===== config.mk =====
export PLATFORM = ihp-sg13g2
export DESIGN_NAME = cpu_control_fsm
export DESIGN_NICKNAME = d
export VERILOG_FILES = /design/src/rtl/opcode_pkg.sv /design/src/rtl/instr_field_decode.sv /design/src/rtl/cpu_control_fsm.sv
export SDC_FILE = /design/constraint.sdc
export NUM_CORES = 1
export LEC_CHECK = 0
export ABC_AREA = 0
export BUFFER_PORTS_ARGS = -buffer_cell sg13g2_buf_2
export CAP_MARGIN = 10
export CORE_MARGIN = 25
export CORE_UTILIZATION = 49
export CTS_CLUSTER_SIZE = 5
export DETAILED_ROUTE_END_ITERATION = 16
export MAX_ROUTING_LAYER = Metal4
export PLACE_DENSITY_LB_ADDON = 0.1
export SLEW_MARGIN = 15
export SYNTH_ARGS = -nofsm -noshare
export SYNTH_HDL_FRONTEND = slang
export SYNTH_HIERARCHICAL = 1
export SYNTH_SLANG_ARGS = --single-unit

===== constraint.sdc =====
create_clock -name clk -period 2.35 [get_ports clk]
set_input_delay 0.3525 -clock clk [delete_from_list [all_inputs] [get_ports clk]]
set_output_delay 0.3525 -clock clk [all_outputs]
set_load 0.1 [all_outputs]

===== src/rtl/opcode_pkg.sv =====
// Shared ISA definitions for the 8-bit core: opcode encoding, controller states,
// write-back select, branch conditions and instruction field positions.
package opcode_pkg;

  typedef enum logic [3:0] {
    OP_ADD  = 4'h0,
    OP_ADDI = 4'h1,
    OP_SUB  = 4'h2,
    OP_SUBI = 4'h3,
    OP_AND  = 4'h4,
    OP_OR   = 4'h5,
    OP_XOR  = 4'h6,
    OP_NOT  = 4'h7,
    OP_LSL  = 4'h8,
    OP_LSR  = 4'h9,
    OP_LDUR = 4'hA,
    OP_STUR = 4'hB,
    OP_CMP  = 4'hC,
    OP_BR   = 4'hD,
    OP_MOV1 = 4'hE,
    OP_MOV2 = 4'hF
  } opcode_t;

  typedef enum logic [2:0] {
    ST_IDLE   = 3'd0,
    ST_FETCH  = 3'd1,
    ST_DECODE = 3'd2,
    ST_EXEC   = 3'd3,
    ST_MEM    = 3'd4,
    ST_WB     = 3'd5
  } ctrl_state_t;

  typedef enum logic [1:0] {
    WB_ALU = 2'b00,
    WB_MEM = 2'b01,
    WB_IMM = 2'b10,
    WB_RN  = 2'b11
  } wb_sel_t;

  typedef enum logic [1:0] {
    BR_ALWAYS = 2'b00,
    BR_Z      = 2'b01,
    BR_NZ     = 2'b10,
    BR_N      = 2'b11
  } br_cond_t;

  localparam int INSTR_W = 16;
  localparam int OPC_HI  = 15;
  localparam int OPC_LO  = 12;
  localparam int RD_HI   = 11;
  localparam int RD_LO   = 10;
  localparam int RN_HI   = 9;
  localparam int RN_LO   = 8;
  localparam int RM_HI   = 7;
  localparam int RM_LO   = 6;
  localparam int IMM_HI  = 7;
  localparam int IMM_LO  = 0;

  function automatic logic uses_imm_operand(input opcode_t op);
    return op inside {OP_ADDI, OP_SUBI, OP_LSL, OP_LSR, OP_LDUR, OP_STUR};
  endfunction

  function automatic logic branch_taken(input br_cond_t cond, input logic z, input logic n);
    case (cond)
      BR_ALWAYS: return 1'b1;
      BR_Z:      return z;
      BR_NZ:     return !z;
      default:   return n;
    endcase
  endfunction

endpackage


===== src/rtl/instr_field_decode.sv =====
// Combinational splitter from the instruction register to its fields, plus the
// ALU immediate-operand select derived from the opcode.
module instr_field_decode
  import opcode_pkg::*;
#(
  parameter int REG_AW = 2
) (
  input  logic [INSTR_W-1:0] i_ir,
  output opcode_t            o_opcode,
  output logic [REG_AW-1:0]  o_rd,
  output logic [REG_AW-1:0]  o_rn,
  output logic [REG_AW-1:0]  o_rm,
  output logic [7:0]         o_imm,
  output logic               o_alu_src_imm
);

  assign o_opcode      = opcode_t'(i_ir[OPC_HI:OPC_LO]);
  assign o_rd          = REG_AW'(i_ir[RD_HI:RD_LO]);
  assign o_rn          = REG_AW'(i_ir[RN_HI:RN_LO]);
  assign o_rm          = REG_AW'(i_ir[RM_HI:RM_LO]);
  assign o_imm         = i_ir[IMM_HI:IMM_LO];
  assign o_alu_src_imm = uses_imm_operand(o_opcode);

endmodule


===== src/rtl/cpu_control_fsm.sv =====
// Multi-cycle fetch/decode/execute sequencer: owns PC, IR and Z/N flags and
// drives fully registered control strobes to the register file, ALU and memory.
module cpu_control_fsm
  import opcode_pkg::*;
#(
  parameter int PC_W   = 8,
  parameter int REG_AW = 2
) (
  input  logic               clk,
  input  logic               rst,
  input  logic               instr_valid,
  input  logic [INSTR_W-1:0] instr,
  output logic               instr_ready,
  output logic [PC_W-1:0]    pc,
  output opcode_t            alu_op,
  output logic [REG_AW-1:0]  rd_addr,
  output logic [REG_AW-1:0]  rn_addr,
  output logic [REG_AW-1:0]  rm_addr,
  output logic [7:0]         imm,
  output logic               alu_src_imm,
  output logic               reg_we,
  output wb_sel_t            wb_sel,
  output logic               mem_req,
  output logic               mem_we,
  input  logic               mem_ack,
  input  logic               alu_z,
  input  logic               alu_n,
  output logic               flag_z,
  output logic               flag_n
);

  ctrl_state_t         r_state, w_state_nxt;
  logic [INSTR_W-1:0]  r_ir, w_ir_nxt;
  logic                r_instr_ready, w_instr_ready_nxt;
  logic [PC_W-1:0]     r_pc, w_pc_nxt;
  opcode_t             r_alu_op, w_alu_op_nxt;
  logic [REG_AW-1:0]   r_rd, w_rd_nxt;
  logic [REG_AW-1:0]   r_rn, w_rn_nxt;
  logic [REG_AW-1:0]   r_rm, w_rm_nxt;
  logic [7:0]          r_imm, w_imm_nxt;
  logic                r_alu_src_imm, w_alu_src_imm_nxt;
  logic                r_reg_we, w_reg_we_nxt;
  wb_sel_t             r_wb_sel, w_wb_sel_nxt;
  logic                r_mem_req, w_mem_req_nxt;
  logic                r_mem_we, w_mem_we_nxt;
  logic                r_flag_z, w_flag_z_nxt;
  logic                r_flag_n, w_flag_n_nxt;

  opcode_t             w_dec_opcode;
  logic [REG_AW-1:0]   w_dec_rd, w_dec_rn, w_dec_rm;
  logic [7:0]          w_dec_imm;
  logic                w_dec_alu_src_imm;

  logic                w_hs;
  logic [PC_W-1:0]     w_pc_inc;
  logic [PC_W-1:0]     w_br_target;

  instr_field_decode #(.REG_AW(REG_AW)) u_decode (
    .i_ir          (r_ir),
    .o_opcode      (w_dec_opcode),
    .o_rd          (w_dec_rd),
    .o_rn          (w_dec_rn),
    .o_rm          (w_dec_rm),
    .o_imm         (w_dec_imm),
    .o_alu_src_imm (w_dec_alu_src_imm)
  );

  assign w_hs        = (r_state == ST_FETCH) && instr_valid && r_instr_ready;
  assign w_pc_inc    = r_pc + PC_W'(1);
  assign w_br_target = PC_W'(r_imm);

  always_comb begin
    // NOTE: every w_ signal gets its hold/default value first so no latch is inferred.
    w_state_nxt       = r_state;
    w_ir_nxt          = r_ir;
    w_instr_ready_nxt = 1'b0;
    w_pc_nxt          = r_pc;
    w_alu_op_nxt      = r_alu_op;
    w_rd_nxt          = r_rd;
    w_rn_nxt          = r_rn;
    w_rm_nxt          = r_rm;
    w_imm_nxt         = r_imm;
    w_alu_src_imm_nxt = r_alu_src_imm;
    w_reg_we_nxt      = 1'b0;
    w_wb_sel_nxt      = r_wb_sel;
    w_mem_req_nxt     = r_mem_req;
    w_mem_we_nxt      = r_mem_we;
    w_flag_z_nxt      = r_flag_z;
    w_flag_n_nxt      = r_flag_n;

    case (r_state)
      ST_IDLE: begin
        w_state_nxt       = ST_FETCH;
        w_instr_ready_nxt = 1'b1;
      end

      ST_FETCH: begin
        if (w_hs) begin
          w_ir_nxt    = instr;
          w_state_nxt = ST_DECODE;
        end else begin
          w_instr_ready_nxt = 1'b1;
        end
      end

      ST_DECODE: begin
        w_alu_op_nxt      = w_dec_opcode;
        w_rd_nxt          = w_dec_rd;
        w_rn_nxt          = w_dec_rn;
        w_rm_nxt          = w_dec_rm;
        w_imm_nxt         = w_dec_imm;
        w_alu_src_imm_nxt = w_dec_alu_src_imm;
        w_state_nxt       = ST_EXEC;
      end

      ST_EXEC: begin
        w_state_nxt = ST_FETCH;
        w_pc_nxt    = w_pc_inc;
        case (r_alu_op)
          OP_ADD, OP_SUB, OP_AND, OP_OR, OP_XOR, OP_NOT,
          OP_ADDI, OP_SUBI, OP_LSL, OP_LSR: begin
            w_reg_we_nxt = 1'b1;
            w_wb_sel_nxt = WB_ALU;
          end
          OP_MOV1: begin
            w_reg_we_nxt = 1'b1;
            w_wb_sel_nxt = WB_IMM;
          end
          OP_MOV2: begin
            w_reg_we_nxt = 1'b1;
            w_wb_sel_nxt = WB_RN;
          end
          OP_CMP: begin
            w_flag_z_nxt = alu_z;
            w_flag_n_nxt = alu_n;
          end
          OP_BR: begin
            // The rd field doubles as the branch condition; flags are only read here.
            if (branch_taken(br_cond_t'(r_ir[RD_HI:RD_LO]), r_flag_z, r_flag_n)) begin
              w_pc_nxt = w_br_target;
            end
          end
          OP_LDUR, OP_STUR: begin
            w_pc_nxt      = r_pc;
            w_mem_req_nxt = 1'b1;
            w_mem_we_nxt  = (r_alu_op == OP_STUR);
            w_state_nxt   = ST_MEM;
          end
          default: ;
        endcase
      end

      ST_MEM: begin
        if (mem_ack) begin
          w_mem_req_nxt = 1'b0;
          w_mem_we_nxt  = 1'b0;
          w_pc_nxt      = w_pc_inc;
          if (r_alu_op == OP_LDUR) begin
            // Load write-back strobe lands on the ack edge, so it is visible in WB.
            w_reg_we_nxt = 1'b1;
            w_wb_sel_nxt = WB_MEM;
            w_state_nxt  = ST_WB;
          end else begin
            w_state_nxt  = ST_FETCH;
          end
        end
      end

      ST_WB: begin
        w_state_nxt = ST_FETCH;
      end

      default: begin
        w_state_nxt = ST_IDLE;
      end
    endcase
  end

  always_ff @(posedge clk or posedge rst) begin
    if (rst) begin
      r_state       <= ST_IDLE;
      r_ir          <= '0;
      r_instr_ready <= 1'b0;
      r_pc          <= '0;
      r_alu_op      <= OP_ADD;
      r_rd          <= '0;
      r_rn          <= '0;
      r_rm          <= '0;
      r_imm         <= '0;
      r_alu_src_imm <= 1'b0;
      r_reg_we      <= 1'b0;
      r_wb_sel      <= WB_ALU;
      r_mem_req     <= 1'b0;
      r_mem_we      <= 1'b0;
      r_flag_z      <= 1'b0;
      r_flag_n      <= 1'b0;
    end else begin
      // NOTE: non-blocking assignments so every register updates from the same pre-edge values.
      r_state       <= w_state_nxt;
      r_ir          <= w_ir_nxt;
      r_instr_ready <= w_instr_ready_nxt;
      r_pc          <= w_pc_nxt;
      r_alu_op      <= w_alu_op_nxt;
      r_rd          <= w_rd_nxt;
      r_rn          <= w_rn_nxt;
      r_rm          <= w_rm_nxt;
      r_imm         <= w_imm_nxt;
      r_alu_src_imm <= w_alu_src_imm_nxt;
      r_reg_we      <= w_reg_we_nxt;
      r_wb_sel      <= w_wb_sel_nxt;
      r_mem_req     <= w_mem_req_nxt;
      r_mem_we      <= w_mem_we_nxt;
      r_flag_z      <= w_flag_z_nxt;
      r_flag_n      <= w_flag_n_nxt;
    end
  end

  assign instr_ready = r_instr_ready;
  assign pc          = r_pc;
  assign alu_op      = r_alu_op;
  assign rd_addr     = r_rd;
  assign rn_addr     = r_rn;
  assign rm_addr     = r_rm;
  assign imm         = r_imm;
  assign alu_src_imm = r_alu_src_imm;
  assign reg_we      = r_reg_we;
  assign wb_sel      = r_wb_sel;
  assign mem_req     = r_mem_req;
  assign mem_we      = r_mem_we;
  assign flag_z      = r_flag_z;
  assign flag_n      = r_flag_n;

endmodule


==> run summary, run 1 <==
status: complete, no violations
1st-pass router iterations: 4
dominant cell type by area after synthesis: dfrbpq_1
max_slew headroom: 0.853
peak supply drop: 6.45 mV
DRT Wirelength: 7.52 mm
wire per inst: 26.1 um
synth top area cells: dfrbpq_1 (58%), mux2_1 (12%), o21ai_1 (4.6%)
min Tclk post-route: 1500 ps
max-fanout violation count: 0
Congestion Overflow GR: 0
cts hold-fix bufs: 0
post-route ant nets: 0
crit path capture type: register
Req. time, crit path: 2450 ps
Mapped Area: 4530 sq um
PwrDens: 790 nW/um^2
Design Power: 4.03 mW
tapcell count: 0
Placement Setup Slack: 862 ps
Port Buffer Count: 56
# clock sinks: 54
setup TNS: 0 ps
RD Place Congestion: 0.608
Cells after Synth: 229
Critical Path Start Type: register
worst hold path type: reg -> reg
RSZ-0062 raised after global routing: no
io pins: 57
final worst path period share: 0.639
Max-cap violations: 0
largest net degree at the start of global routing: 9
setup ws final: 849 ps
Setup CP Type: reg -> reg
Die Wd: 146 um
DRC: 0
Rows: 25
Synth cell types: 29
Synth Area per Inst: 19.8 sq um
Buf/Inv on CP: 1
Synth Net Count: 251
clk slew on worst S/H paths: 50 ps
Die H: 146 um
worst-margin pin slew: 369 ps
final hold violation count: 0
overall routing resource usage: 0.0697
#FFs+latches synth: 54
HPWL Detailed: 6.12 mm
n_diodes: 0
clock root buffer: buf_4
Syn. warnings: 4
top achievable clock speed: 666 MHz
TritonCTS clock tree: built
initial core utilization: 0.502
cts repair resizes: 0
worst-path cell chain: nand2b_2 > nor2_2 > nor4_2 > buf_1 > mux2_2 > a22oi_1
NumNets Final: 310
first-pass GRT wire length: 11.7 mm
vias post-DR: 1642
CP max stage cell: nor4_2
H-tree depth: 3
TritonCTS Buffers: 9
final setup vio count: 0
commonest non-fill, non-tap cell in the layout: buf_2
CP top delay family: simple AND/OR/NAND/NOR gates
top cell type's share of synthesized area: 0.583
share of cells above drive strength 1: 0.264
Leak: 270 nW
post-CTS setup buffers: 0
core area: 9030 sq um
most frequent cells in the layout: buf_2 (56), dfrbpq_1 (54), mux2_1 (30)
Iter 0 DRT Violations: 93
die area: 21400 sq um
Clock Tree Buf Depth: 2
crit-path max FO: 8
Seq/Total Area, Yosys: 0.583
vias in the first global route: 1785
Clock Latency Late Sink: 230 ps
Final Max Slew Viols: 0
clock skew: 3.83 ps
CP Data Arrival Time: 1600 ps
area delta synth->final: 12.4%
initial antenna violation count: 0
DR vias/cell: 5.70
delay of the slowest critical-path stage: 360 ps
==> cells in the mapped netlist (all sizes together) <==
master,number
and2,7
buf,25
and4,2
nand3b,3
nor2b,2
a221oi,3
a21o,4
nor3,2
and3,2
nand4,1
a22oi,9
o21ai,23
nand3,3
nor2,10
dfrbpq,54
inv,23
mux2,35
nor4,3
nand2b,3
a21oi,2
nand2,13
==> routing by layer <==
metal,share of wire,vias up,GRT usage,wire (um)
Metal1,-,931,-,-
Metal2,0.51,699,0.119,3830
Metal3,0.49,12,0.0850,3650
Metal4,0.0052,0,0,39
Metal5,0,-,-,0
==> path summary, 6_finish.rpt <==
| check | startpoint | slack [ps] | cells after the start | end |
|---|---|---|---|---|
| worst max-delay path | r_state[1] | 850 | 6 | pc[5] |
| worst min-delay path | r_ir[1] | 290 | 2 | imm[1] |
| worst max register to register | r_state[1] | 850 | 6 | pc[5] |
| worst min register to register | r_ir[1] | 290 | 2 | imm[1] |
| max in group asynchronous | rst | 1420 | 4 | reg_we |
| min in group asynchronous | rst | 400 | 2 | imm[6] |
==> worst register-to-register path, stage by stage (launching register included) <==
cell      delay (ps)
dfrbpq_1         260
nand2b_2         130
nor2_2            70
nor4_2           360
buf_1            260
mux2_2           220
a22oi_1           80
==> area by class of cell <==
cell class	count	area [sq um]
Sequential cell	54	2650
Multi-Input combinational cell	127	1550
Fill cell	502	3930
Timing Repair Buffer	73	631
Clock buffer	9	131
Clock inverter	2	10.9
Inverter	23	125
==> report_power, final <==
part / switching [mW] / internal, mW
Clock: 0.183 / 0.144
Combinational: 1.22 / 0.480
Sequential: 0.186 / 1.81
Total: 1.59 / 2.44
==> sequential cells by signal (all words and copies together) (netlist names) <==
| signal | count |
|---|---|
| pc | 8 |
| flag_z | 1 |
| flag_n | 1 |
| alu_src_imm | 1 |
| r_ir | 16 |
| rn_addr | 2 |
| imm | 8 |
| wb_sel | 2 |
| instr_ready | 1 |
| alu_op | 4 |
| reg_we | 1 |
| mem_req | 1 |
| rd_addr | 2 |
| r_state | 3 |
| mem_we | 1 |
| rm_addr | 2 |
==> kinds of logic (layout without fill, tap and decap cells) <==
| kind of cell | Yosys count | count (layout) | synth area share |
|---|---|---|---|
| DFF | 54 | 54 | 0.583 |
| and+or+nand+nor | 51 | 51 | 0.108 |
| muxes | 35 | 35 | 0.142 |
| buffers and inverters | 48 | 107 | 0.0736 |
| AOI/OAI and AO/OA | 41 | 41 | 0.0924 |
==> stage by stage <==
stage | cells | cell area, sq um | util | hold slack, ps
after floorplan | 229 | 4530 | - | 297
after global placement | 277 | 4960 | 0.549 | 275
after detailed placement | 277 | 4960 | 0.549 | 275
after CTS | 288 | 5100 | 0.565 | 290
after global routing | 288 | 5100 | 0.565 | 283
final | 288 | 5100 | 0.565 | 286
Power figures use the tool's default switching activity.
==> inputs of run 2 (changes only) <==
==> constraint.sdc (replaced) <==
create_clock -name clk -period 1.2 [get_ports clk]
set_input_delay 0.18 -clock clk [delete_from_list [all_inputs] [get_ports clk]]
set_output_delay 0.18 -clock clk [all_outputs]
set_load 0.1 [all_outputs]
==> run 2 against run 1 <==
  * Core utilization up 2.5 points
  * Clock power up 110%
  * Global-route usage up 0.27 points
  * Critical endpoint is now pc[6]
  * Highest routed layer unchanged
==> run summary, run 2 (synthesis results as in run 1) <==
status: complete, no violations
DR vias/cell: 5.54
dpl cells: 290
overall routing resource usage: 0.0724
peak supply drop: 10.6 mV
max reg flops: 16
clock root buffer: buf_4
crit-path max FO: 8
setup TNS: 0 ps
internal power: 4.93 mW
max-fanout violation count: 0
commonest non-fill, non-tap cell in the layout: buf_2
min Tclk post-route: 1120 ps
Die H: 146 um
post-route ant nets: 0
clock skew: 7.33 ps
area delta synth->final: 17.4%
Layout Cells excl Fill: 305
Die Wd: 146 um
crit path capture type: register
vias post-DR: 1690
initial core utilization: 0.502
CP Data Arrival Time: 1220 ps
final worst path period share: 0.933
TritonCTS clock tree: built
Leak: 263 nW
Reg with most FFs: r_ir
initial antenna violation count: 0
max_slew headroom: 0.906
DRT Wirelength: 7.78 mm
PwrDens: 1520 nW/um^2
share of cells above drive strength 1: 0.328
TritonCTS Buffers: 9
dpl cell area: 5140 sq um
switching fraction of total power: 0.392
Congestion Overflow GR: 0
Design Power: 8.11 mW
clock network power share: 0.086
worst hold path type: in -> reg
HPWL Detailed: 6.14 mm
core area: 9030 sq um
Iter 0 DRT Violations: 59
die area: 21400 sq um
vias in the first global route: 1927
RD Place Congestion: 0.662
Max-cap violations: 0
# clock sinks: 54
register share of total power: 0.487
top achievable clock speed: 893 MHz
io pins: 57
Req. time, crit path: 1300 ps
NumNets Final: 323
H-tree depth: 3
largest net degree at the start of global routing: 9
final setup vio count: 0
Critical Path Start Type: register
Setup CP Type: reg -> reg
part of the power in combinational logic: 0.427
Final Max Slew Viols: 0
Finished Cell Area: 5320 sq um
Util after Layout: 0.590
first-pass GRT wire length: 12.3 mm
post-CTS setup buffers: 0
Clock Latency Late Sink: 230 ps
Clock Tree Buf Depth: 2
Port Buffer Count: 56
1st-pass router iterations: 4
most frequent cells in the layout: buf_2 (66), dfrbpq_1 (45), mux2_1 (30)
worst-margin pin slew: 235 ps
Psw: 3.18 mW
tapcell count: 0
final hold violation count: 0
Rows: 25
wire per inst: 25.5 um
clk slew on worst S/H paths: 50 ps
RSZ-0062 raised after global routing: no
DRC: 0
n_diodes: 0
[run 2: changes by cell type in the layout (fill, tap and decap cells not counted)]
cell	before	now
inv_1	25	24
dfrbpq_2	0	9
buf_8	0	4
dfrbpq_1	54	45
buf_2	56	66
buf_1	17	20
inv_2	0	1
[run 2: power by group through the flow]
stage / Combinational [mW] / Clock (mW) / Sequential, mW
finish: 3.46 / 0.700 / 3.95
global route: 3.66 / 0.797 / 4.04
CTS: 3.49 / 0.725 / 3.96
detailed placement: 3.48 / 0 / 4.00
global placement: 3.47 / 0 / 3.98
floorplan: 1.15 / 0 / 5.63
[run 2: area by class of cell]
type	instances	area [sq um]
clock inverter	2	10.9
inverter	23	127
fill	479	3700
sequential	54	2660
clock buffer	13	160
multi-input combinational	127	1550
timing repair buffer	86	809
[run 2: metal layers]
metal	GRT usage	share of wire	up-vias	wire length, um
Metal5	-	0	-	0
Metal4	0	0.0077	0	60
Metal3	0.0921	0.49	9	3790
Metal2	0.119	0.51	724	3930
Metal1	-	-	957	-
[run 2: through the flow]
stage / setup WS [ps] / hold WS [ps]
6_report: 80.6 / 134
4_1_cts: 37.0 / 121
2_1_floorplan: -189 / 297
3_3_place_gp: 69.2 / 274
3_5_place_dp: 72.7 / 278
5_1_grt: 1.35 / 105
[run 2: path summary, 6_finish.rpt]
path / from / endpoint / slack, ps / cells past startpoint
worst max-delay path: flag_z / pc[6] / 80 / 6
worst min-delay path: instr[6] / r_ir[6] / 130 / 2
worst max register to register: flag_z / pc[6] / 80 / 6
worst min register to register: r_ir[2] / imm[2] / 280 / 2
max in group asynchronous: rst / pc[7] / 650 / 4
min in group asynchronous: rst / r_ir[13] / 190 / 2
[run 2: worst max-delay path: stages (launching register included)]
cell and delay [ps]:
dfrbpq_2 200, mux2_1 150, and2_1 90, nor4_2 160, buf_8 140, mux2_2 180
a22oi_1 70
[run 2: what timing repair did]
| item | CTS | global route |
|---|---|---|
| resized for setup | 0 | 5 |
| hold buffers | 0 | 0 |
| endpoints found under the setup margin | 0 | 9 |
| endpoints found under the hold margin | 0 | 0 |
==> inputs of run 3 (changes only) <==
==> constraint.sdc (replaced) <==
create_clock -name clk -period 1 [get_ports clk]
set_input_delay 0.15 -clock clk [delete_from_list [all_inputs] [get_ports clk]]
set_output_delay 0.15 -clock clk [all_outputs]
set_load 0.1 [all_outputs]
==> run 3 against run 2 <==
  * Fmax down 2.0%
  * Combinational power increased by 34%
  * Largest power group unchanged
  * The run now ends with setup timing unresolved
  * Core utilization grew 5.1 points
  * Register-to-register slack got worse by 220 ps
  * Clock skew fell by 2.9 ps
  * Sequential cell count is the same
  * First-iteration DRC count rose by 92%
  * Total power is 25% higher
==> run summary, run 3 (synthesis results as in run 1) <==
status: complete, but fails checks
failing checks: setup timing
peak supply drop: 12.0 mV
initial antenna violation count: 0
io pins: 57
Reg with most FFs: r_ir
max_slew headroom: 0.907
Rows: 25
TritonCTS Buffers: 9
Psw: 3.96 mW
n_diodes: 0
area occupied by multi-input gates: 1600 sq um
clk slew on worst S/H paths: 50 ps
setup ws final: -142 ps
part of the power in combinational logic: 0.457
share of cells above drive strength 1: 0.355
core area: 9030 sq um
RD Place Congestion: 0.683
die area: 21400 sq um
Reg area: 2660 sq um
crit path capture type: register
tapcell count: 0
register share of total power: 0.459
Critical Path Start Type: register
Die Wd: 146 um
vias post-DR: 1881
clock network power share: 0.084
DR vias/cell: 5.47
DRC: 0
most frequent cells in the layout: buf_2 (70), buf_1 (46), dfrbpq_1 (45)
# clock sinks: 54
worst hold path type: in -> reg
commonest non-fill, non-tap cell in the layout: buf_2
Iter 0 DRT Violations: 113
switching fraction of total power: 0.389
max reg flops: 16
PwrDens: 1760 nW/um^2
vias in the first global route: 1964
Final Max Slew Viols: 0
Layout fillers: 446
Clock Tree Buf Depth: 2
area delta synth->final: 27.5%
post-route ant nets: 0
min Tclk post-route: 1140 ps
H-tree depth: 3
final setup vio count: 17
DRT Wirelength: 8.59 mm
worst-margin pin slew: 234 ps
CP Data Arrival Time: 1240 ps
internal power: 6.21 mW
setup TNS: -970 ps
top achievable clock speed: 875 MHz
crit-path max FO: 8
Req. time, crit path: 1100 ps
final worst path period share: 1.14
largest net degree at the start of global routing: 9
NumNets Final: 361
HPWL Detailed: 6.73 mm
initial core utilization: 0.502
Clock Latency Late Sink: 230 ps
dpl cell area: 5340 sq um
first-pass GRT wire length: 12.8 mm
CP max stage cell: dfrbpq_2
TritonCTS clock tree: built
Finished Cell Area: 5780 sq um
worst-path cell chain: mux2_1 > and2_1 > nor4_2 > buf_8 > mux2_2 > a22oi_1
overall routing resource usage: 0.0762
Port Buffer Count: 56
Max-cap violations: 0
RSZ-0062 raised after global routing: yes
Congestion Overflow GR: 0
delay of the slowest critical-path stage: 190 ps
clock skew: 4.44 ps
Die H: 146 um
Leak: 245 nW
final hold violation count: 0
Setup CP Type: reg -> reg
1st-pass router iterations: 4
wire per inst: 25.0 um
clock root buffer: buf_4
max-fanout violation count: 0
==> run 3: cell types whose count changed in the layout (fill, tap and decap cells not counted), moves of 3 or more <==
cell	previous run	this run
buf_1	20	46
nand2_1	13	10
buf_4	9	12
buf_2	66	70
buf_8	4	10
nand2_2	0	3
==> run 3: stage by stage <==
step / cells / total power, mW / util / setup slack [ps] / hold slack (ps)
finish: 344 / 10.2 / 0.640 / -142 / 100
global route: 344 / 10.6 / 0.640 / -215 / 71.1
CTS: 338 / 10.0 / 0.618 / -154 / 86.0
detailed placement: 320 / 9.13 / 0.592 / -154 / 278
global placement: 320 / 9.06 / 0.592 / -86.3 / 275
floorplan: 229 / 8.14 / - / -389 / 279
==> run 3: power groups by stage <==
stage | sequential [mW] | combinational (mW) | clock [mW]
floorplan | 6.76 | 1.39 | 0
finish | 4.67 | 4.65 | 0.853
global placement | 4.69 | 4.38 | 0
detailed placement | 4.71 | 4.42 | 0
CTS | 4.68 | 4.48 | 0.884
global route | 4.76 | 4.92 | 0.962
==> run 3: final timing paths <==
kind	slack (ps)	from	end	cells past startpoint
worst max-delay path	-140	flag_z	pc[5]	6
min in group asynchronous	160	rst	alu_op[1]	2
worst min-delay path	100	instr[6]	r_ir[6]	2
worst min register to register	290	r_ir[1]	imm[1]	2
max in group asynchronous	510	rst	r_ir[1]	4
worst max register to register	-140	flag_z	pc[5]	6
==> run 3: what timing repair did <==
item                                    4_1_cts  5_1_grt
gates cloned                                  0        0
gates resized for setup                      11       27
pin swaps                                     5        7
setup buffers                                 2        6
hold buffers                                  0        0
endpoints found under the setup margin       34       50
==> run 3: area by class of cell <==
cell class	count	area share
Clock buffer	14	0.0289
Sequential cell	54	0.460
Clock inverter	2	0.00188
Timing Repair Buffer	124	0.210
Multi-Input combinational cell	127	0.277
Inverter	23	0.0220
==> run 3: routing by layer <==
layer,vias up,track usage,routed length [um]
Metal5,-,-,0
Metal4,0,0,97
Metal3,24,0.0932,4020
Metal2,822,0.130,4470
Metal1,1035,-,-
==> run 3: critical path, delay by kind of cell, from the launching register on <==
family / cells / cell delay (ps)
muxes: 2 / 330
buffers and inverters: 1 / 140
and+or+nand+nor: 2 / 230
AOI/OAI and AO/OA: 1 / 100
DFF: 1 / 190
